`src/rtl/mult_pipe.sv`:
```
// mult_pipe: pipelined signed/unsigned multiplier with optional accumulate and valid/ready handshakes
module mult_pipe #(
  parameter int A_WIDTH = 8,
  parameter int B_WIDTH = 8,
  parameter int PIPE_STAGES = 3,
  parameter int ACC_GUARD = 4,
  localparam int RES_WIDTH = A_WIDTH + B_WIDTH + ACC_GUARD
) (
  input  logic                 clk,
  input  logic                 rst,
  input  logic                 i_valid,
  output logic                 o_ready,
  input  logic [A_WIDTH-1:0]   i_a,
  input  logic [B_WIDTH-1:0]   i_b,
  input  logic                 i_signed,
  input  logic                 i_acc,
  output logic                 o_valid,
  input  logic                 i_ready,
  output logic [RES_WIDTH-1:0] o_result
);
  logic                 adv;
  logic                 fin_v, fin_acc;
  logic [RES_WIDTH-1:0] fin_p;
  logic                 o_valid_q, o_valid_d;
  logic [RES_WIDTH-1:0] res_q, res_d;

  // One extra operand bit carries the sign (or a zero), so both modes share one signed multiplier
  function automatic logic [RES_WIDTH-1:0] ext_mul(input logic [A_WIDTH-1:0] a,
                                                   input logic [B_WIDTH-1:0] b,
                                                   input logic s);
    logic signed [A_WIDTH:0] sa;
    logic signed [B_WIDTH:0] sb;
    sa = {s & a[A_WIDTH-1], a};
    sb = {s & b[B_WIDTH-1], b};
    return RES_WIDTH'(sa) * RES_WIDTH'(sb);
  endfunction

  assign adv      = !o_valid_q || i_ready;
  assign o_ready  = adv;
  assign o_valid  = o_valid_q;
  assign o_result = res_q;

  if (PIPE_STAGES == 1) begin : g_direct
    assign fin_v   = i_valid;
    assign fin_acc = i_acc;
    assign fin_p   = ext_mul(i_a, i_b, i_signed);
  end else begin : g_pipe
    logic                 s1_v_q, s1_v_d, s1_acc_q, s1_acc_d, s1_s_q, s1_s_d;
    logic [A_WIDTH-1:0]   s1_a_q, s1_a_d;
    logic [B_WIDTH-1:0]   s1_b_q, s1_b_d;
    logic [RES_WIDTH-1:0] s1_p;
    always_comb begin
      s1_v_d   = adv ? i_valid  : s1_v_q;
      s1_acc_d = adv ? i_acc    : s1_acc_q;
      s1_s_d   = adv ? i_signed : s1_s_q;
      s1_a_d   = adv ? i_a      : s1_a_q;
      s1_b_d   = adv ? i_b      : s1_b_q;
    end
    always_ff @(posedge clk) begin
      if (rst) s1_v_q <= 1'b0;
      else s1_v_q <= s1_v_d;
    end
    always_ff @(posedge clk) begin
      s1_acc_q <= s1_acc_d;
      s1_s_q   <= s1_s_d;
      s1_a_q   <= s1_a_d;
      s1_b_q   <= s1_b_d;
    end
    assign s1_p = ext_mul(s1_a_q, s1_b_q, s1_s_q);
    if (PIPE_STAGES == 2) begin : g_short
      assign fin_v   = s1_v_q;
      assign fin_acc = s1_acc_q;
      assign fin_p   = s1_p;
    end else begin : g_mid
      localparam int N = PIPE_STAGES - 2;
      logic [N-1:0]         mv_q, mv_d, ma_q, ma_d;
      logic [RES_WIDTH-1:0] mp_q [N];
      logic [RES_WIDTH-1:0] mp_d [N];
      always_comb begin
        mv_d    = adv ? N'({mv_q, s1_v_q})   : mv_q;
        ma_d    = adv ? N'({ma_q, s1_acc_q}) : ma_q;
        mp_d[0] = adv ? s1_p : mp_q[0];
        for (int i = 1; i < N; i++) mp_d[i] = adv ? mp_q[i-1] : mp_q[i];
      end
      always_ff @(posedge clk) begin
        if (rst) mv_q <= '0;
        else mv_q <= mv_d;
      end
      always_ff @(posedge clk) begin
        ma_q <= ma_d;
        mp_q <= mp_d;
      end
      assign fin_v   = mv_q[N-1];
      assign fin_acc = ma_q[N-1];
      assign fin_p   = mp_q[N-1];
    end
  end

  // Bubbles leave res_q untouched so a sum survives gaps in the stream
  always_comb begin
    o_valid_d = adv ? fin_v : o_valid_q;
    res_d     = (adv && fin_v) ? (fin_acc ? res_q + fin_p : fin_p) : res_q;
  end

  always_ff @(posedge clk) begin
    if (rst) begin
      o_valid_q <= 1'b0;
      res_q     <= '0;
    end else begin
      o_valid_q <= o_valid_d;
      res_q     <= res_d;
    end
  end
endmodule

```
`config.mk`:
```
export PLATFORM = ihp-sg13g2
export DESIGN_NAME = mult_pipe
export DESIGN_NICKNAME = d
export VERILOG_FILES = /design/src/rtl/mult_pipe.sv
export SDC_FILE = /design/constraint.sdc
export NUM_CORES = 1
export LEC_CHECK = 0
export BUFFER_PORTS_ARGS = -buffer_cell sg13g2_buf_4
export CORE_MARGIN = 25
export CORE_UTILIZATION = 64
export DETAILED_ROUTE_END_ITERATION = 10
export PLACE_DENSITY = 0.89
export RECOVER_POWER = 100
export SYNTH_ARGS = -nofsm -noshare
export SYNTH_HDL_FRONTEND = slang
export SYNTH_SLANG_ARGS = --single-unit
```
`constraint.sdc`:
```
create_clock -name clk -period 3.2 [get_ports clk]
set_input_delay 0.32 -clock clk [delete_from_list [all_inputs] [get_ports clk]]
set_output_delay 0.32 -clock clk [all_outputs]
set_load 0.01 [all_outputs]
```
`ihp-sg13g2_excerpts/config.mk`:
```
# Some lines of ihp-sg13g2/config.mk
# The design's config.mk overrides what is set with ?=.
export DONT_USE_CELLS += \
sg13g2_lgcp_1 \
sg13g2_sighold \
sg13g2_slgcp_1 \
sg13g2_dfrbp_2
export IO_PLACER_V ?= Metal2
export IO_PLACER_H ?= Metal3
export MIN_ROUTING_LAYER    ?= Metal2
export MAX_ROUTING_LAYER    ?= Metal5
```
`ihp-sg13g2_excerpts/tech.lef`:
```
# Some lines of ihp-sg13g2/lef/sg13g2_tech.lef
LAYER Metal1
  TYPE ROUTING ;
  DIRECTION HORIZONTAL ;
  PITCH 0.42 ;
  WIDTH 0.16 ;
END Metal1
LAYER Metal2
  TYPE ROUTING ;
  DIRECTION VERTICAL ;
  PITCH 0.48 ;
  WIDTH 0.20 ;
END Metal2
LAYER Metal3
  TYPE ROUTING ;
  DIRECTION HORIZONTAL ;
  PITCH 0.42 ;
  WIDTH 0.20 ;
END Metal3
LAYER Metal4
  TYPE ROUTING ;
  DIRECTION VERTICAL ;
  PITCH 0.48 ;
  WIDTH 0.20 ;
END Metal4
LAYER Metal5
  TYPE ROUTING ;
  DIRECTION HORIZONTAL ;
  PITCH 0.42 ;
  WIDTH 0.20 ;
END Metal5
# Some lines of ihp-sg13g2/lef/sg13g2_stdcell.lef
SITE CoreSite
  CLASS CORE ;
  SIZE 0.48 BY 3.78 ;
END CoreSite
```
`ihp-sg13g2_excerpts/setRC.tcl`:
```
# Some lines of ihp-sg13g2/setRC.tcl
# kohm/um and pF/um, for estimates until the routed wires are extracted.
set_layer_rc -layer Metal2 -resistance 2.53519E-03 -capacitance 1.69121E-04
set_layer_rc -layer Metal3 -resistance 1.54329E-03 -capacitance 1.82832E-04
set_layer_rc -layer Metal4 -resistance 6.31424E-04 -capacitance 1.66454E-04
set_layer_rc -layer Metal5 -resistance 6.84051E-04 -capacitance 8.57431E-05
set_wire_rc -signal -resistance 2.07259E-03 -capacitance 1.73072E-04
set_wire_rc -clock -resistance 2.48603E-03 -capacitance 1.44812E-04
```
`ihp-sg13g2_excerpts/cells.lib`:
```
/* Excerpt of the cell library that the flow read, with its values unchanged. It holds, for a
   selection of cell families, the type with the most instances after synthesis of the first run. It
   also covers part of the worst setup path after synthesis of the first run. Some of that path's
   arcs have their delay table, with only the index points near the path's slews and loads. Where
   several tables fit an arc's edges, the slowest sets its delay; tables that set no delay on this
   path are left out. Other cells, attributes and tables are omitted. */
/* ihp-sg13g2/lib/sg13g2_stdcell_typ_1p20V_25C.lib */
library (sg13g2_stdcell_typ_1p20V_25C) {
  delay_model : table_lookup;
  capacitive_load_unit (1,pf);
  leakage_power_unit : "1pW";
  time_unit : "1ns";
  voltage_unit : "1V";
  nom_temperature : 25;
  nom_voltage : 1.2;
  operating_conditions (sg13g2_stdcell_typ_1p20V_25C) {
    process : 1;
    temperature : 25;
    voltage : 1.2;
  }
  lu_table_template (TIMING_DELAY_7x7ds1) {
    variable_1 : input_net_transition;
    variable_2 : total_output_net_capacitance;
  }
  cell (sg13g2_buf_16) {
    area : 45.36;
    pin (X) {
      direction : "output";
      function : "A";
      timing () {
        related_pin : "A";
        timing_sense : positive_unate;
        timing_type : combinational;
        cell_rise (TIMING_DELAY_7x7ds1) {
          index_1 ("0.0186, 0.0966");
          index_2 ("0.001, 0.3744, 0.624");
          values ( \
            "0.0559696, 0.129942, 0.174003", \
            "0.09361, 0.168776, 0.212744" \
          );
        }
      }
    }
    pin (A) {
      direction : "input";
      capacitance : 0.0170499;
    }
  }
  cell (sg13g2_mux2_1) {
    area : 18.144;
    pin (X) {
      direction : "output";
      function : "(!S*A0)+(S*A1)";
      timing () {
        related_pin : "S";
        timing_sense : positive_unate;
        timing_type : combinational;
        when : "(!A0 * A1)";
        cell_rise (TIMING_DELAY_7x7ds1) {
          index_1 ("0.174, 0.3294, 0.6408");
          index_2 ("0.001, 0.0234");
          values ( \
            "0.136715, 0.207691", \
            "0.171314, 0.244714", \
            "0.219989, 0.299167" \
          );
        }
      }
    }
    pin (A0) {
      direction : "input";
      capacitance : 0.00278055;
    }
    pin (A1) {
      direction : "input";
      capacitance : 0.00288461;
    }
    pin (S) {
      direction : "input";
      capacitance : 0.00505031;
    }
  }
  cell (sg13g2_nand2_1) {
    area : 7.2576;
    cell_leakage_power : 81.2456;
    pin (Y) {
      direction : "output";
      function : "!(A*B)";
    }
    pin (A) {
      direction : "input";
      capacitance : 0.00288593;
    }
    pin (B) {
      direction : "input";
      capacitance : 0.00297812;
    }
  }
  cell (sg13g2_nand4_1) {
    area : 10.8864;
    pin (Y) {
      direction : "output";
      function : "!(A*B*C*D)";
      timing () {
        related_pin : "A";
        timing_sense : negative_unate;
        timing_type : combinational;
        cell_fall (TIMING_DELAY_7x7ds1) {
          index_1 ("0.0186, 0.0966");
          index_2 ("0.001, 0.0234");
          values ( \
            "0.0571422, 0.23621", \
            "0.0832838, 0.269501" \
          );
        }
      }
    }
    pin (A) {
      direction : "input";
      capacitance : 0.00287103;
    }
    pin (B) {
      direction : "input";
      capacitance : 0.00301034;
    }
    pin (C) {
      direction : "input";
      capacitance : 0.00302907;
    }
    pin (D) {
      direction : "input";
      capacitance : 0.00299934;
    }
  }
  cell (sg13g2_o21ai_1) {
    area : 9.072;
    cell_leakage_power : 126.64;
    pin (Y) {
      direction : "output";
      function : "!((A1+A2)*B1)";
      timing () {
        related_pin : "A2";
        timing_sense : negative_unate;
        timing_type : combinational;
        cell_fall (TIMING_DELAY_7x7ds1) {
          index_1 ("0.0186, 0.0966");
          index_2 ("0.001, 0.0234");
          values ( \
            "0.0393224, 0.133673", \
            "0.0625656, 0.168741" \
          );
        }
      }
    }
    pin (A1) {
      direction : "input";
      capacitance : 0.00337155;
    }
    pin (A2) {
      direction : "input";
      capacitance : 0.0033406;
    }
    pin (B1) {
      direction : "input";
      capacitance : 0.00320963;
    }
  }
  cell (sg13g2_xnor2_1) {
    area : 14.5152;
    cell_leakage_power : 194.767;
    pin (Y) {
      direction : "output";
      function : "!(A^B)";
      timing () {
        related_pin : "A";
        timing_sense : positive_unate;
        timing_type : combinational;
        when : "B";
        cell_rise (TIMING_DELAY_7x7ds1) {
          index_1 ("0.0186, 0.0966, 0.174");
          index_2 ("0.001, 0.0234");
          values ( \
            "0.0729248, 0.140903", \
            "0.10391, 0.172873", \
            "0.125105, 0.195179" \
          );
        }
      }
      timing () {
        related_pin : "A";
        timing_sense : non_unate;
        timing_type : combinational;
        cell_rise (TIMING_DELAY_7x7ds1) {
          index_1 ("0.0186, 0.0966, 0.174");
          index_2 ("0.001, 0.0234");
          values ( \
            "0.0543961, 0.186415", \
            "0.0819378, 0.218583", \
            "0.0990472, 0.246367" \
          );
        }
      }
    }
    pin (A) {
      direction : "input";
      capacitance : 0.00562179;
    }
    pin (B) {
      direction : "input";
      capacitance : 0.00508831;
    }
  }
}
```
### Use of the excerpt's cells after synthesis of the first run

Instances and area:

| library cell | number | area (um^2) |
|---|---|---|
| nand2_1 | 158 | 1,146.7 |
| o21ai_1 | 133 | 1,206.6 |
| xnor2_1 | 94 | 1,364.4 |
| mux2_1 | 34 | 616.9 |
| nand4_1 | 15 | 163.3 |
| buf_16 | 1 | 45.4 |
| types not in the excerpt (30) | 596 | 7,978.3 |
| total | 1,031 | 12,521.6 |

### Slew, load and delay along the worst setup path after synthesis of the first run

OpenSTA, ideal clock, no wires.

| start of the path | value |
|---|---|
| path kind | register -> register |
| clock arrival at the launching flip-flop | 0.0000 ns |

Arcs:

| library cell | pins | transitions | slew at the input (ns) | fanout | load capacitance (pF) | cell delay (ns) | arrival at the output (ns) |
|---|---|---|---|---|---|---|---|
| dfrbpq_1 | CLK to Q | rise to rise | 0.0000 | 1 | 0.0173 | 0.1948 | 0.1948 |
| buf_16 | A to X | rise to rise | 0.0798 | 7 | 0.0298 | 0.0913 | 0.2861 |
| nand2_2 | A to Y | rise to fall | 0.0242 | 1 | 0.0056 | 0.0395 | 0.3256 |
| xnor2_1 | A to Y | fall to fall | 0.0343 | 1 | 0.0051 | 0.0959 | 0.4216 |
| xnor2_1 | B to Y | fall to rise | 0.0515 | 3 | 0.0145 | 0.1410 | 0.5626 |
| xnor2_1 | A to Y | rise to rise | 0.1522 | 6 | 0.0203 | 0.2189 | 0.7814 |
| xnor2_1 | B to Y | rise to rise | 0.2033 | 4 | 0.0169 | 0.2142 | 0.9957 |
| mux2_1 | S to X | rise to rise | 0.1893 | 1 | 0.0029 | 0.1462 | 1.1419 |
| nand4_1 | A to Y | rise to fall | 0.0326 | 3 | 0.0112 | 0.1443 | 1.2861 |
| xnor2_1 | B to Y | fall to rise | 0.1594 | 2 | 0.0103 | 0.1540 | 1.4402 |
| xnor2_1 | B to Y | rise to rise | 0.1329 | 2 | 0.0111 | 0.1505 | 1.5907 |
| nand2_2 | B to Y | rise to fall | 0.1341 | 1 | 0.0029 | 0.0689 | 1.6595 |
| a22oi_1 | B1 to Y | fall to rise | 0.0456 | 1 | 0.0039 | 0.0847 | 1.7442 |
| buf_4 | A to X | rise to rise | 0.0761 | 6 | 0.0227 | 0.1195 | 1.8638 |
| a21oi_2 | A1 to Y | rise to fall | 0.0418 | 1 | 0.0028 | 0.0483 | 1.9120 |
| a221oi_1 | C1 to Y | fall to rise | 0.0449 | 2 | 0.0054 | 0.1032 | 2.0152 |
| or2_1 | B to X | rise to rise | 0.1368 | 2 | 0.0086 | 0.1202 | 2.1354 |
| xnor2_1 | A to Y | rise to rise | 0.0484 | 1 | 0.0035 | 0.0925 | 2.2279 |
| o21ai_1 | A2 to Y | rise to fall | 0.0798 | 1 | 0.0014 | 0.0596 | 2.2874 |

| end of the path | value |
|---|---|
| data arrival time | 2.2874 ns |
| required time | 3.0737 ns |
| slack | 0.7863 ns |

==> results of run 1 <==
==> cells in the mapped netlist <==
library cell / count
sg13g2_nand3_1: 30
sg13g2_nand2b_1: 27
sg13g2_buf_8: 7
sg13g2_a21oi_2: 1
sg13g2_nor4_1: 3
sg13g2_buf_4: 14
sg13g2_xnor2_1: 94
sg13g2_and4_1: 1
sg13g2_nor2_1: 88
sg13g2_tiehi: 1
sg13g2_and3_1: 2
sg13g2_nand3b_1: 4
sg13g2_nor3_1: 21
sg13g2_a221oi_1: 13
sg13g2_a22oi_1: 38
sg13g2_a21oi_1: 64
sg13g2_nor2b_1: 24
sg13g2_and2_1: 19
sg13g2_a21o_1: 15
sg13g2_xor2_1: 32
sg13g2_nand2_1: 158
sg13g2_inv_1: 45
sg13g2_nor4_2: 1
sg13g2_buf_16: 1
sg13g2_nor2_2: 1
sg13g2_o21ai_1: 133
sg13g2_nor3_2: 1
sg13g2_buf_1: 50
sg13g2_or4_1: 1
sg13g2_nand4_1: 15
sg13g2_dfrbpq_1: 59
sg13g2_buf_2: 16
sg13g2_mux2_1: 34
sg13g2_nand2_2: 4
sg13g2_or3_1: 4
sg13g2_or2_1: 10
==> critical path: cells and delay by family (launching register included) <==
family | cells | cell delay, ps
and+or+nand+nor | 4 | 530
buffers and inverters | 1 | 180
xor gates and xnor gates | 5 | 830
AOI/OAI and AO/OA | 7 | 1060
DFF | 1 | 230
==> cell usage in the layout, fill, tap and decap left out, types with 22 or more instances in the layout <==
cell type,netlist,final
sg13g2_a21oi_1,64,64
sg13g2_a22oi_1,38,38
sg13g2_buf_1,50,88
sg13g2_dfrbpq_1,59,59
sg13g2_inv_1,45,50
sg13g2_mux2_1,34,34
sg13g2_nand2_1,158,158
sg13g2_nand2b_1,27,27
sg13g2_nand3_1,30,30
sg13g2_nor2_1,88,88
sg13g2_nor2b_1,24,24
sg13g2_nor3_1,21,22
sg13g2_o21ai_1,133,133
sg13g2_tiehi,1,59
sg13g2_xnor2_1,94,94
sg13g2_xor2_1,32,32
==> flip-flops by register name, indices dropped and copies added (netlist names), 8 cells and up <==
signal	count
g_pipe.s1_b_q	8
o_result	20
fin_p	17
g_pipe.s1_a_q	8
==> metrics by stage <==
stage / setup WS, ps / instance area [um2]
2_1_floorplan: 786.3 / 12940
6_report: 224.7 / 13890
3_5_place_dp: 323.9 / 13210
3_3_place_gp: 491.3 / 13210
4_1_cts: 263.3 / 13980
5_1_grt: 4.409 / 13890
==> power breakdown <==
group          internal (uW)  switching (uW)
Combinational            717             866
Clock                    751             302
Sequential              1190             115
==> path summary, 6_finish.rpt <==
kind                    startpoint            to  slack [ps]
setup / recovery  g_pipe.s1_b_q[2]     fin_p[14]         220
hold / removal                 rst  o_result[19]         170
hold reg to reg           fin_p[4]      fin_p[4]         280
setup reg to reg  g_pipe.s1_b_q[2]     fin_p[14]         220
==> per-layer routing <==
metal   GRT usage  up-vias  part of all wire
Metal2     0.2186     3104              0.52
Metal5          0        -           0.00017
Metal1          -     3674                 -
Metal4          0        2             0.039
Metal3     0.1354      204              0.44
==> cell type report <==
cell class                 instances  area (um2)  area share
tie                               59       428.2     0.03083
multi-input combinational        838        8451      0.6085
clock buffer                      17       749.3     0.05395
timing repair buffer             120        1098     0.07903
inverter                          45       244.9     0.01764
sequential                        59        2890      0.2081
clock inverter                     5       27.22    0.001960
==> logic make-up after synthesis <==
family / after synthesis / share of synthesized area
other cells: 1 / 0.0005796
simple gates: 414 / 0.2730
mux: 34 / 0.04927
buf+inv: 133 / 0.09317
xor+xnor: 126 / 0.1461
compound gates: 264 / 0.2071
flops: 59 / 0.2308
==> load_flow_metrics.sql, run 1 <==
INSERT INTO impl_metrics (metric_group, metric, value, unit) VALUES
('worst_setup_path', 'timing.critical_path.required', '3360', 'ps'),
('sta', 'setup_repair_after_global_routing_missed_its_margin', 'false', ''),
('floorplanning', 'dieWidth', '189.9', 'um'),
('pwr', 'worst_ir_drop_vdd', '0.006766', 'V'),
('final_layout', 'final_non_filler_cells', '1143', ''),
('grt', 'via_count_of_the_first_global_routing_pass', '6579', ''),
('final_layout', 'inserted_diodes', '0', ''),
('cts', 'clk_latency', '300', 'ps'),
('drt', 'vias', '6984', ''),
('final_layout', 'final_nets', '1162', ''),
('cts', 'cts_made_buffers', '17', ''),
('sta', 'fanout_violations', '1', ''),
('floorplanning', 'core_area', '0.01894', 'mm2'),
('worst_setup_path', 'worst_path_most_repeated_cell', 'sg13g2_xnor2_1', ''),
('floorplanning', 'tapCellCount', '0', ''),
('worst_setup_path', 'timing.critical_path.arrival', '3140', 'ps'),
('outcome', 'violations', 'fanout limit', ''),
('worst_setup_path', 'r2r.worst_path.cells', '17', ''),
('grt', 'global_route.usage.total', '0.08624', ''),
('cts', 'setup_fix_buffers_added_after_clock_tree_synthesis', '0', ''),
('final_layout', 'final.fill_count', '946', ''),
('pwr', 'power_dens_cells', '283.9', 'mW/mm2'),
('yosys', 'synth.ff_latch_count', '59', ''),
('yosys', 'seq_area_frac_synth', '0.2308', ''),
('yosys', 'synthesis.instances', '1031', ''),
('yosys', 'synth.avg_cell_area', '12.15', 'um2'),
('drt', 'first_iter_violations', '507', ''),
('sta', 'final.hold.worst_slack', '165.7', 'ps'),
('outcome', 'status', 'finished with violations', ''),
('sta', 'setup_viol', '0', ''),
('sta', 'worst_pin_slew', '477.4', 'ps'),
('yosys', 'synth.distinct_cells', '36', ''),
('yosys', 'share_of_yosys_cell_area_claimed_by_the_top_area_cell_type', '0.2308', ''),
('sta', 'finalHoldViolations', '0', ''),
('drt', 'routedWlPerCell', '20.17', 'um'),
('yosys', 'synth.cell_area', '0.01252', 'mm2'),
('final_layout', 'final_core_utilization', '0.7332', ''),
('min_path', 'timing.hold.worst_path_depth', '2', ''),
('final_layout', 'syn_to_final_growth', '10.91', '%'),
('cts', 'cts.htree.levels', '4', ''),
('placed_design', 'numPlacedInstances', '1121', ''),
('worst_setup_path', 'type_of_the_worst_setup_path', 'register to register', ''),
('cts', 'cts.sink_count', '59', ''),
('grt', 'initial_antenna_violation_count', '0', ''),
('sta', 'slew_headroom', '0.8096', ''),
('worst_setup_path', 'slowest_delay', '250', 'ps'),
('yosys', 'most_area_hungry_cell_type_in_the_yosys_netlist', 'sg13g2_dfrbpq_1', ''),
('drt', 'route.detailed.drc', '0', ''),
('placed_design', 'gpl.final_weighted_congestion', '0.5084', ''),
('min_path', 'min_path_type', 'input port to register', ''),
('cts', 'cts-resized-gates', '0', ''),
('floorplanning', 'floorplan.io_pins', '44', ''),
('grt', 'grt_start_max_net_pins', '17', ''),
('drt', 'final_antenna_net_count', '0', ''),
('worst_setup_path', 'crit_path_cell_trace', 'buf_1, a22oi_1, o21ai_1, xnor2_1, xnor2_1, nand2b_1, a21o_1, nand4_1, xnor2_1, xnor2_1, nand2_2, a22oi_1, a21oi_2, a221oi_1, or2_1, xnor2_1, o21ai_1', ''),
('job', 'max-cap-violations', '0', ''),
('pwr', 'leakagePower', '0.3895', 'uW'),
('sta', 'timing_max_transition_violations_final', '0', ''),
('grt', 'grt_remaining_overflow', '0', ''),
('drt', 'routedLengthmetal2', '12070', 'um'),
('worst_setup_path', 'start_kind', 'register', ''),
('sta', 'max_freq', '336.1', 'MHz'),
('pwr', 'total_power', '3943', 'uW'),
('cts', 'cts_buffer_depth', '2', ''),
('placed_design', 'place.detailed.hpwl', '17670', 'um'),
('floorplanning', 'std_cell_rows', '36', ''),
('floorplanning', 'die_h', '189.9', 'um'),
('worst_setup_path', 'cp_max_fo', '7', ''),
('sta', 'timing.final.crit_share', '0.9298', ''),
('drt', 'detailedRoute.firstPassIterationCount', '5', ''),
('sta', 'fin_skew', '18.86', 'ps');
No activity file was read; power rests on OpenSTA's default activity.
==> run 2: changes to the inputs <==
- CORE_UTILIZATION: 64 -> 58
- HOLD_SLACK_MARGIN: not set -> 0.03
- PLACE_DENSITY: 0.89 -> 0.85
- TNS_END_PERCENT: not set -> 10
- clock period: 3.2 -> 2.41 ns (I/O delays scaled with it)
==> run 2 against run 1 <==
  * The run ends with fanout limit, setup timing unresolved
  * Sequential power is 34% higher
  * Clock-buffer cell count rose by 10
  * Worst setup slack worse by 460 ps
  * Flip-flop and latch count stayed put
  * Clock skew fell by 10 ps
  * Clock power increased by 40%
  * Via count grew 11%
  * Global-route usage rose by 0.29 points
  * Critical path depth is 1 lower
  * Utilization shrank 0.91 points
  * Design area up 9.6%
  * Combinational power rose by 53%
  * Critical endpoint unchanged
  * Largest power group unchanged
  * Highest routed layer unchanged
==> load_flow_metrics.sql, run 2 (synthesis gave the netlist of run 1 again) <==
INSERT INTO impl_metrics (metric_group, metric, value, unit) VALUES
('cts', 'cts_made_buffers', '17', ''),
('cts', 'clk_latency', '300', 'ps'),
('worst_setup_path', 'timing.critical_path.arrival', '2820', 'ps'),
('final_layout', 'final_core_utilization', '0.7242', ''),
('worst_setup_path', 'timing.critical_path.max_delay_family', 'compound AO/OA/AOI/OAI gates', ''),
('grt', 'grt_remaining_overflow', '0', ''),
('grt', 'global_route.usage.total', '0.08917', ''),
('placed_design', 'placement.cell_area', '0.01391', 'mm2'),
('final_layout', 'largest_register_ffs', '20', ''),
('floorplanning', 'fp.dieArea', '0.03879', 'mm2'),
('worst_setup_path', 'crit_path_cell_trace', 'a22oi_1, o21ai_1, xnor2_1, xnor2_1, nand2b_1, a21o_1, nand4_1, xnor2_1, buf_1, xor2_1, a22oi_1, a21oi_2, a221oi_1, or2_1, xnor2_1, o21ai_1', ''),
('outcome', 'status', 'finished with violations', ''),
('grt', 'grt_start_max_net_pins', '17', ''),
('final_layout', 'final.fill_count', '991', ''),
('sta', 'final.hold.worst_slack', '97.80', 'ps'),
('drt', 'detailedRoute.firstPassIterationCount', '5', ''),
('grt', 'via_count_of_the_first_global_routing_pass', '7231', ''),
('drt', 'routedWlPerCell', '20.51', 'um'),
('worst_setup_path', 'type_of_the_worst_setup_path', 'register to register', ''),
('placed_design', 'place.detailed.hpwl', '18930', 'um'),
('drt', 'first_iter_violations', '591', ''),
('floorplanning', 'core_area', '0.02103', 'mm2'),
('cts', 'cts.htree.levels', '4', ''),
('cts', 'cts_hold_buffers', '0', ''),
('worst_setup_path', 'crit_slowest_cell', 'sg13g2_xnor2_1', ''),
('worst_setup_path', 'cp_max_fo', '8', ''),
('pwr', 'worst_ir_drop_vdd', '0.01421', 'V'),
('pwr', 'leakagePower', '0.4654', 'uW'),
('floorplanning', 'start_util', '0.5955', ''),
('sta', 'fin_skew', '8.535', 'ps'),
('floorplanning', 'std_cell_rows', '38', ''),
('sta', 'max_freq', '377.6', 'MHz'),
('drt', 'route.detailed.drc', '0', ''),
('cts', 'cts.reportedPaths.clkPinSlew', '30', 'ps'),
('worst_setup_path', 'timing.critical_path.required', '2580', 'ps'),
('final_layout', 'layout.cell_area.non_filler', '0.01523', 'mm2'),
('cts', 'cts.sink_count', '59', ''),
('final_layout', 'syn_to_final_growth', '21.60', '%'),
('cts', 'clock_tree_from_tritoncts', 'done', ''),
('sta', 'fanout_violations', '1', ''),
('sta', 'timing.final.crit_share', '1.099', ''),
('drt', 'viasPerCell', '5.988', ''),
('cts', 'clock_tree.root_cell', 'sg13g2_buf_8', ''),
('sta', 'timing_max_transition_violations_final', '0', ''),
('placed_design', 'gpl.final_weighted_congestion', '0.5004', ''),
('final_layout', 'commonest_non_fill_non_tap_cell_in_the_layout', 'sg13g2_buf_1', ''),
('final_layout', 'most-common-layout-cells', 'sg13g2_buf_1 (209), sg13g2_nand2_1 (156), sg13g2_o21ai_1 (133), sg13g2_xnor2_1 (94), sg13g2_nor2_1 (86)', ''),
('floorplanning', 'die_h', '196.9', 'um'),
('worst_setup_path', 'path_buf_inv', '1', ''),
('sta', 'setup_viol', '10', ''),
('sta', 'final_period_minus_worst_setup_slack', '2648', 'ps'),
('placed_design', 'port-buffer-count', '43', ''),
('job', 'max-cap-violations', '0', ''),
('final_layout', 'layout-drive-gt1-share', '0.08192', ''),
('drt', 'totalWireLength', '26540', 'um'),
('min_path', 'min_path_type', 'input port to register', ''),
('worst_setup_path', 'critical_path_depth', '16', ''),
('sta', 'finalHoldViolations', '0', ''),
('worst_setup_path', 'slowest_delay', '260', 'ps'),
('outcome', 'violations', 'fanout limit, setup timing', ''),
('sta', 'layout_setup_ws', '-238.1', 'ps'),
('floorplanning', 'floorplan.io_pins', '44', ''),
('worst_setup_path', 'endpoint_kind', 'register', ''),
('floorplanning', 'tapCellCount', '0', ''),
('placed_design', 'place_ws', '-99.80', 'ps'),
('final_layout', 'inserted_diodes', '0', ''),
('pwr', 'power_dens_cells', '370.7', 'mW/mm2'),
('min_path', 'timing.hold.worst_path_depth', '2', ''),
('grt', 'initial_antenna_violation_count', '0', ''),
('worst_setup_path', 'r2r.worst_path.cells', '16', ''),
('sta', 'setup_repair_after_global_routing_missed_its_margin', 'true', ''),
('final_layout', 'final_nets', '1303', ''),
('drt', 'vias', '7749', ''),
('worst_setup_path', 'worst_path_most_repeated_cell', 'sg13g2_xnor2_1', ''),
('sta', 'worst_pin_slew', '304.1', 'ps'),
('floorplanning', 'dieWidth', '196.9', 'um'),
('drt', 'final_antenna_net_count', '0', ''),
('worst_setup_path', 'start_kind', 'register', ''),
('grt', 'grt_first_pass_wirelength', '42520', 'um'),
('sta', 'slew_headroom', '0.8787', ''),
('cts', 'cts_buffer_depth', '2', '');
[run 2: worst paths after layout]
check                 end        startpoint  slack (ps)
max             fin_p[14]  g_pipe.s1_b_q[3]        -240
min          o_result[18]               rst         100
min reg2reg       fin_acc   g_pipe.s1_acc_q         290
max reg2reg     fin_p[14]  g_pipe.s1_b_q[3]        -240
[run 2: routing by layer]
metal	track usage	share of wire	vias to the layer above	wire length, um
Metal5	0	0.0012	-	33
Metal4	0.004886	0.077	4	2045
Metal2	0.2309	0.51	3416	13610
Metal3	0.1323	0.41	355	10850
Metal1	-	-	3974	-
[run 2: timing repair]
item                                    4_1_cts  5_1_grt
endpoints found under the hold margin         0        0
resized for setup                            23       27
setup buffers                                35       15
pin swaps                                    30       31
endpoints found under the setup margin        7       17
[run 2: stage by stage]
stage / setup TNS [ps] / std cells / power [uW]
floorplan: 0 / 1089 / 3525
global placement: 0 / 1212 / 3867
detailed placement: -364.1 / 1212 / 3949
CTS: -9.131 / 1279 / 5539
global route: -4097 / 1294 / 5984
finish: -1452 / 1294 / 5645
[run 2: area by class of cell]
type | instances | area, um2 | area share
clock buffer | 27 | 821.9 | 0.05397
clock inverter | 5 | 27.22 | 0.001787
inverter | 45 | 246.8 | 0.01620
multi-input combinational | 838 | 8520 | 0.5595
sequential | 59 | 2916 | 0.1915
tie | 59 | 428.2 | 0.02812
timing repair buffer | 261 | 2268 | 0.1489
[run 2: worst reg2reg max path: cells and delay by family (launching register included)]
family	cells	stage delay (ps)
compound gates	7	890
buf+inv	1	120
flops	1	240
simple gates	3	460
xor+xnor	5	820
[run 2: power breakdown]
group	switching, uW	internal (uW)
Combinational	1270	1150
Sequential	164	1590
Clock	430	1040
Total	1860	3780
==> run 3: changes to the inputs <==
- CAP_MARGIN: not set -> 20
- CORE_ASPECT_RATIO: not set -> 1.4
- MAX_ROUTING_LAYER: not set -> Metal4
==> run 3 against run 2 <==
  * The flow still finishes with violations (fanout limit, setup timing)
  * Clock-buffer cell count stayed put
  * Utilization hardly changed
  * Die area is 0.54% higher
  * Flip-flop and latch count stayed put
  * Hold slack better by 8.4 ps
  * Clock skew is 25 ps higher
  * Critical path depth is 1 higher
  * Worst setup slack better by 110 ps
  * Global-route usage is 2.7 points higher
  * Largest cell class unchanged
  * Non-clock buffer count stayed put
==> load_flow_metrics.sql, run 3 (synthesis gave the netlist of run 1 again) <==
INSERT INTO impl_metrics (metric_group, metric, value, unit) VALUES
('drt', 'viasPerCell', '5.878', ''),
('worst_setup_path', 'type_of_the_worst_setup_path', 'register to register', ''),
('sta', 'setup_repair_after_global_routing_missed_its_margin', 'true', ''),
('floorplanning', 'dieWidth', '174.2', 'um'),
('final_layout', 'largest_register_ffs', '20', ''),
('sta', 'finalHoldViolations', '0', ''),
('worst_setup_path', 'cp_max_fo', '6', ''),
('pwr', 'share_comb_of_total_power', '0.424', ''),
('sta', 'timing_max_transition_violations_final', '0', ''),
('pwr', 'share_seq_of_total_power', '0.313', ''),
('drt', 'final_antenna_net_count', '0', ''),
('floorplanning', 'fp.dieArea', '0.03899', 'mm2'),
('drt', 'route.detailed.drc', '0', ''),
('cts', 'cts.reportedPaths.clkPinSlew', '30', 'ps'),
('worst_setup_path', 'timing.critical_path.max_delay_family', 'XOR/XNOR gates', ''),
('worst_setup_path', 'timing.critical_path.arrival', '2730', 'ps'),
('outcome', 'violations', 'fanout limit, setup timing', ''),
('sta', 'fin_skew', '33.99', 'ps'),
('pwr', 'power.net_switching', '1785', 'uW'),
('floorplanning', 'core_area', '0.02098', 'mm2'),
('floorplanning', 'die_h', '223.9', 'um'),
('cts', 'cts_made_buffers', '17', ''),
('sta', 'slew_headroom', '0.8831', ''),
('cts', 'clock_tree.root_cell', 'sg13g2_buf_8', ''),
('floorplanning', 'tapCellCount', '0', ''),
('final_layout', 'most-common-layout-cells', 'sg13g2_buf_1 (205), sg13g2_nand2_1 (156), sg13g2_o21ai_1 (133), sg13g2_xnor2_1 (94), sg13g2_nor2_1 (86)', ''),
('pwr', 'internal_power', '3774', 'uW'),
('job', 'max-cap-violations', '0', ''),
('drt', 'totalWireLength', '24910', 'um'),
('placed_design', 'gpl.final_weighted_congestion', '0.6093', ''),
('worst_setup_path', 'slowest_delay', '220', 'ps'),
('worst_setup_path', 'timing.critical_path.required', '2600', 'ps'),
('pwr', 'leakagePower', '0.4598', 'uW'),
('worst_setup_path', 'endpoint_kind', 'register', ''),
('sta', 'worst_pin_slew', '293.2', 'ps'),
('floorplanning', 'std_cell_rows', '45', ''),
('floorplanning', 'start_util', '0.5968', ''),
('grt', 'grt_first_pass_wirelength', '40370', 'um'),
('final_layout', 'commonest_non_fill_non_tap_cell_in_the_layout', 'sg13g2_buf_1', ''),
('final_layout', 'final_core_utilization', '0.7243', ''),
('worst_setup_path', 'crit_path_cell_trace', 'buf_1, a22oi_1, o21ai_1, xnor2_1, xnor2_1, nand2b_1, mux2_1, nand4_1, xnor2_1, xnor2_1, nand2_2, a22oi_1, a21oi_2, a221oi_1, or2_1, xnor2_1, o21ai_1', ''),
('sta', 'setup_viol', '6', ''),
('sta', 'fanout_violations', '1', ''),
('grt', 'initial_antenna_violation_count', '0', ''),
('placed_design', 'place.detailed.hpwl', '18570', 'um'),
('final_layout', 'layout-drive-gt1-share', '0.07110', ''),
('final_layout', 'multi_input_comb_area', '0.008484', 'mm2'),
('drt', 'detailedRoute.firstPassIterationCount', '5', ''),
('grt', 'grt_remaining_overflow', '0', ''),
('worst_setup_path', 'path_buf_inv', '1', ''),
('drt', 'first_iter_violations', '601', ''),
('cts', 'clk_latency', '310', 'ps'),
('sta', 'final_period_minus_worst_setup_slack', '2539', 'ps'),
('grt', 'global_route.usage.total', '0.1165', ''),
('grt', 'grt_start_max_net_pins', '17', ''),
('pwr', 'switching_share', '0.3210', ''),
('cts', 'cts.htree.levels', '4', ''),
('cts', 'cts_buffer_depth', '2', ''),
('final_layout', 'final_nets', '1303', ''),
('grt', 'via_count_of_the_first_global_routing_pass', '6973', ''),
('drt', 'vias', '7606', ''),
('placed_design', 'place_ws', '-99.08', 'ps'),
('sta', 'final.hold.worst_slack', '106.2', 'ps'),
('cts', 'cts.sink_count', '59', ''),
('sta', 'timing.final.crit_share', '1.054', ''),
('cts', 'clock_tree_from_tritoncts', 'done', ''),
('pwr', 'worst_ir_drop_vdd', '0.01445', 'V'),
('outcome', 'status', 'finished with violations', ''),
('worst_setup_path', 'worst_path_most_repeated_cell', 'sg13g2_xnor2_1', ''),
('final_layout', 'syn_to_final_growth', '21.36', '%'),
('floorplanning', 'floorplan.io_pins', '44', ''),
('pwr', 'power_dens_cells', '365.8', 'mW/mm2'),
('sta', 'layout_setup_ws', '-129.1', 'ps'),
('final_layout', 'inserted_diodes', '0', ''),
('placed_design', 'port-buffer-count', '43', ''),
('final_layout', 'area.sequential', '0.002912', 'mm2'),
('drt', 'routedWlPerCell', '19.25', 'um'),
('final_layout', 'final.fill_count', '996', ''),
('worst_setup_path', 'crit_slowest_cell', 'sg13g2_dfrbpq_2', ''),
('min_path', 'min_path_type', 'input port to register', ''),
('sta', 'max_freq', '393.8', 'MHz'),
('pwr', 'share_clk_of_total_power', '0.263', ''),
('worst_setup_path', 'start_kind', 'register', '');
[run 3: per-stage QoR]
step / instance area [um2] / setup TNS (ps) / std cells / total power [uW]
6_report: 15200 / -562.5 / 1294 / 5559
5_1_grt: 15200 / -2273 / 1294 / 5915
4_1_cts: 15070 / -53.93 / 1276 / 5525
3_5_place_dp: 13980 / -349.6 / 1220 / 3965
3_3_place_gp: 13980 / 0 / 1220 / 3890
2_1_floorplan: 12950 / 0 / 1089 / 3525
[run 3: power groups by stage]
stage / Sequential, uW / Combinational, uW / Clock, uW
floorplan: 1630 / 1890 / 0
global placement: 1740 / 2150 / 0
detailed placement: 1750 / 2220 / 0
CTS: 1740 / 2300 / 1480
global route: 1760 / 2610 / 1540
finish: 1740 / 2360 / 1460
[run 3: tightest hold or removal path, delay by kind of cell]
family | cells | cell delay, ps
buf+inv | 1 | 60
compound gates | 1 | 50
simple gates | 1 | 40
[run 3: what timing repair did]
action / 4_1_cts / 5_1_grt
hold endpoints to repair: 0 / 7
hold buffers: 0 / 5
pin swaps: 26 / 22
gates resized for setup: 18 / 7
setup buffers: 24 / 13
endpoints found under the setup margin: 7 / 15
[run 3: per-layer routing]
metal,GRT usage,wire (um)
Metal2,0.2330,13510
Metal3,0.1160,9515
Metal4,0.0006726,1880
Metal5,-,0
[run 3: worst paths after layout]
check | slack (ps) | end | startpoint | depth (start not counted)
max reg2reg | -130 | fin_p[14] | g_pipe.s1_a_q[5] | 17
min | 110 | g_pipe.s1_a_q[6] | i_a[6] | 3
min reg2reg | 290 | fin_acc | g_pipe.s1_acc_q | 2
max | -130 | fin_p[14] | g_pipe.s1_a_q[5] | 17
[run 3: layout make-up]
cell class,instances,share of cell area
timing repair buffer,261,0.1500
tie,59,0.02818
sequential,59,0.1916
inverter,45,0.01612
clock buffer,27,0.05408
multi-input combinational,838,0.5583
clock inverter,5,0.001791
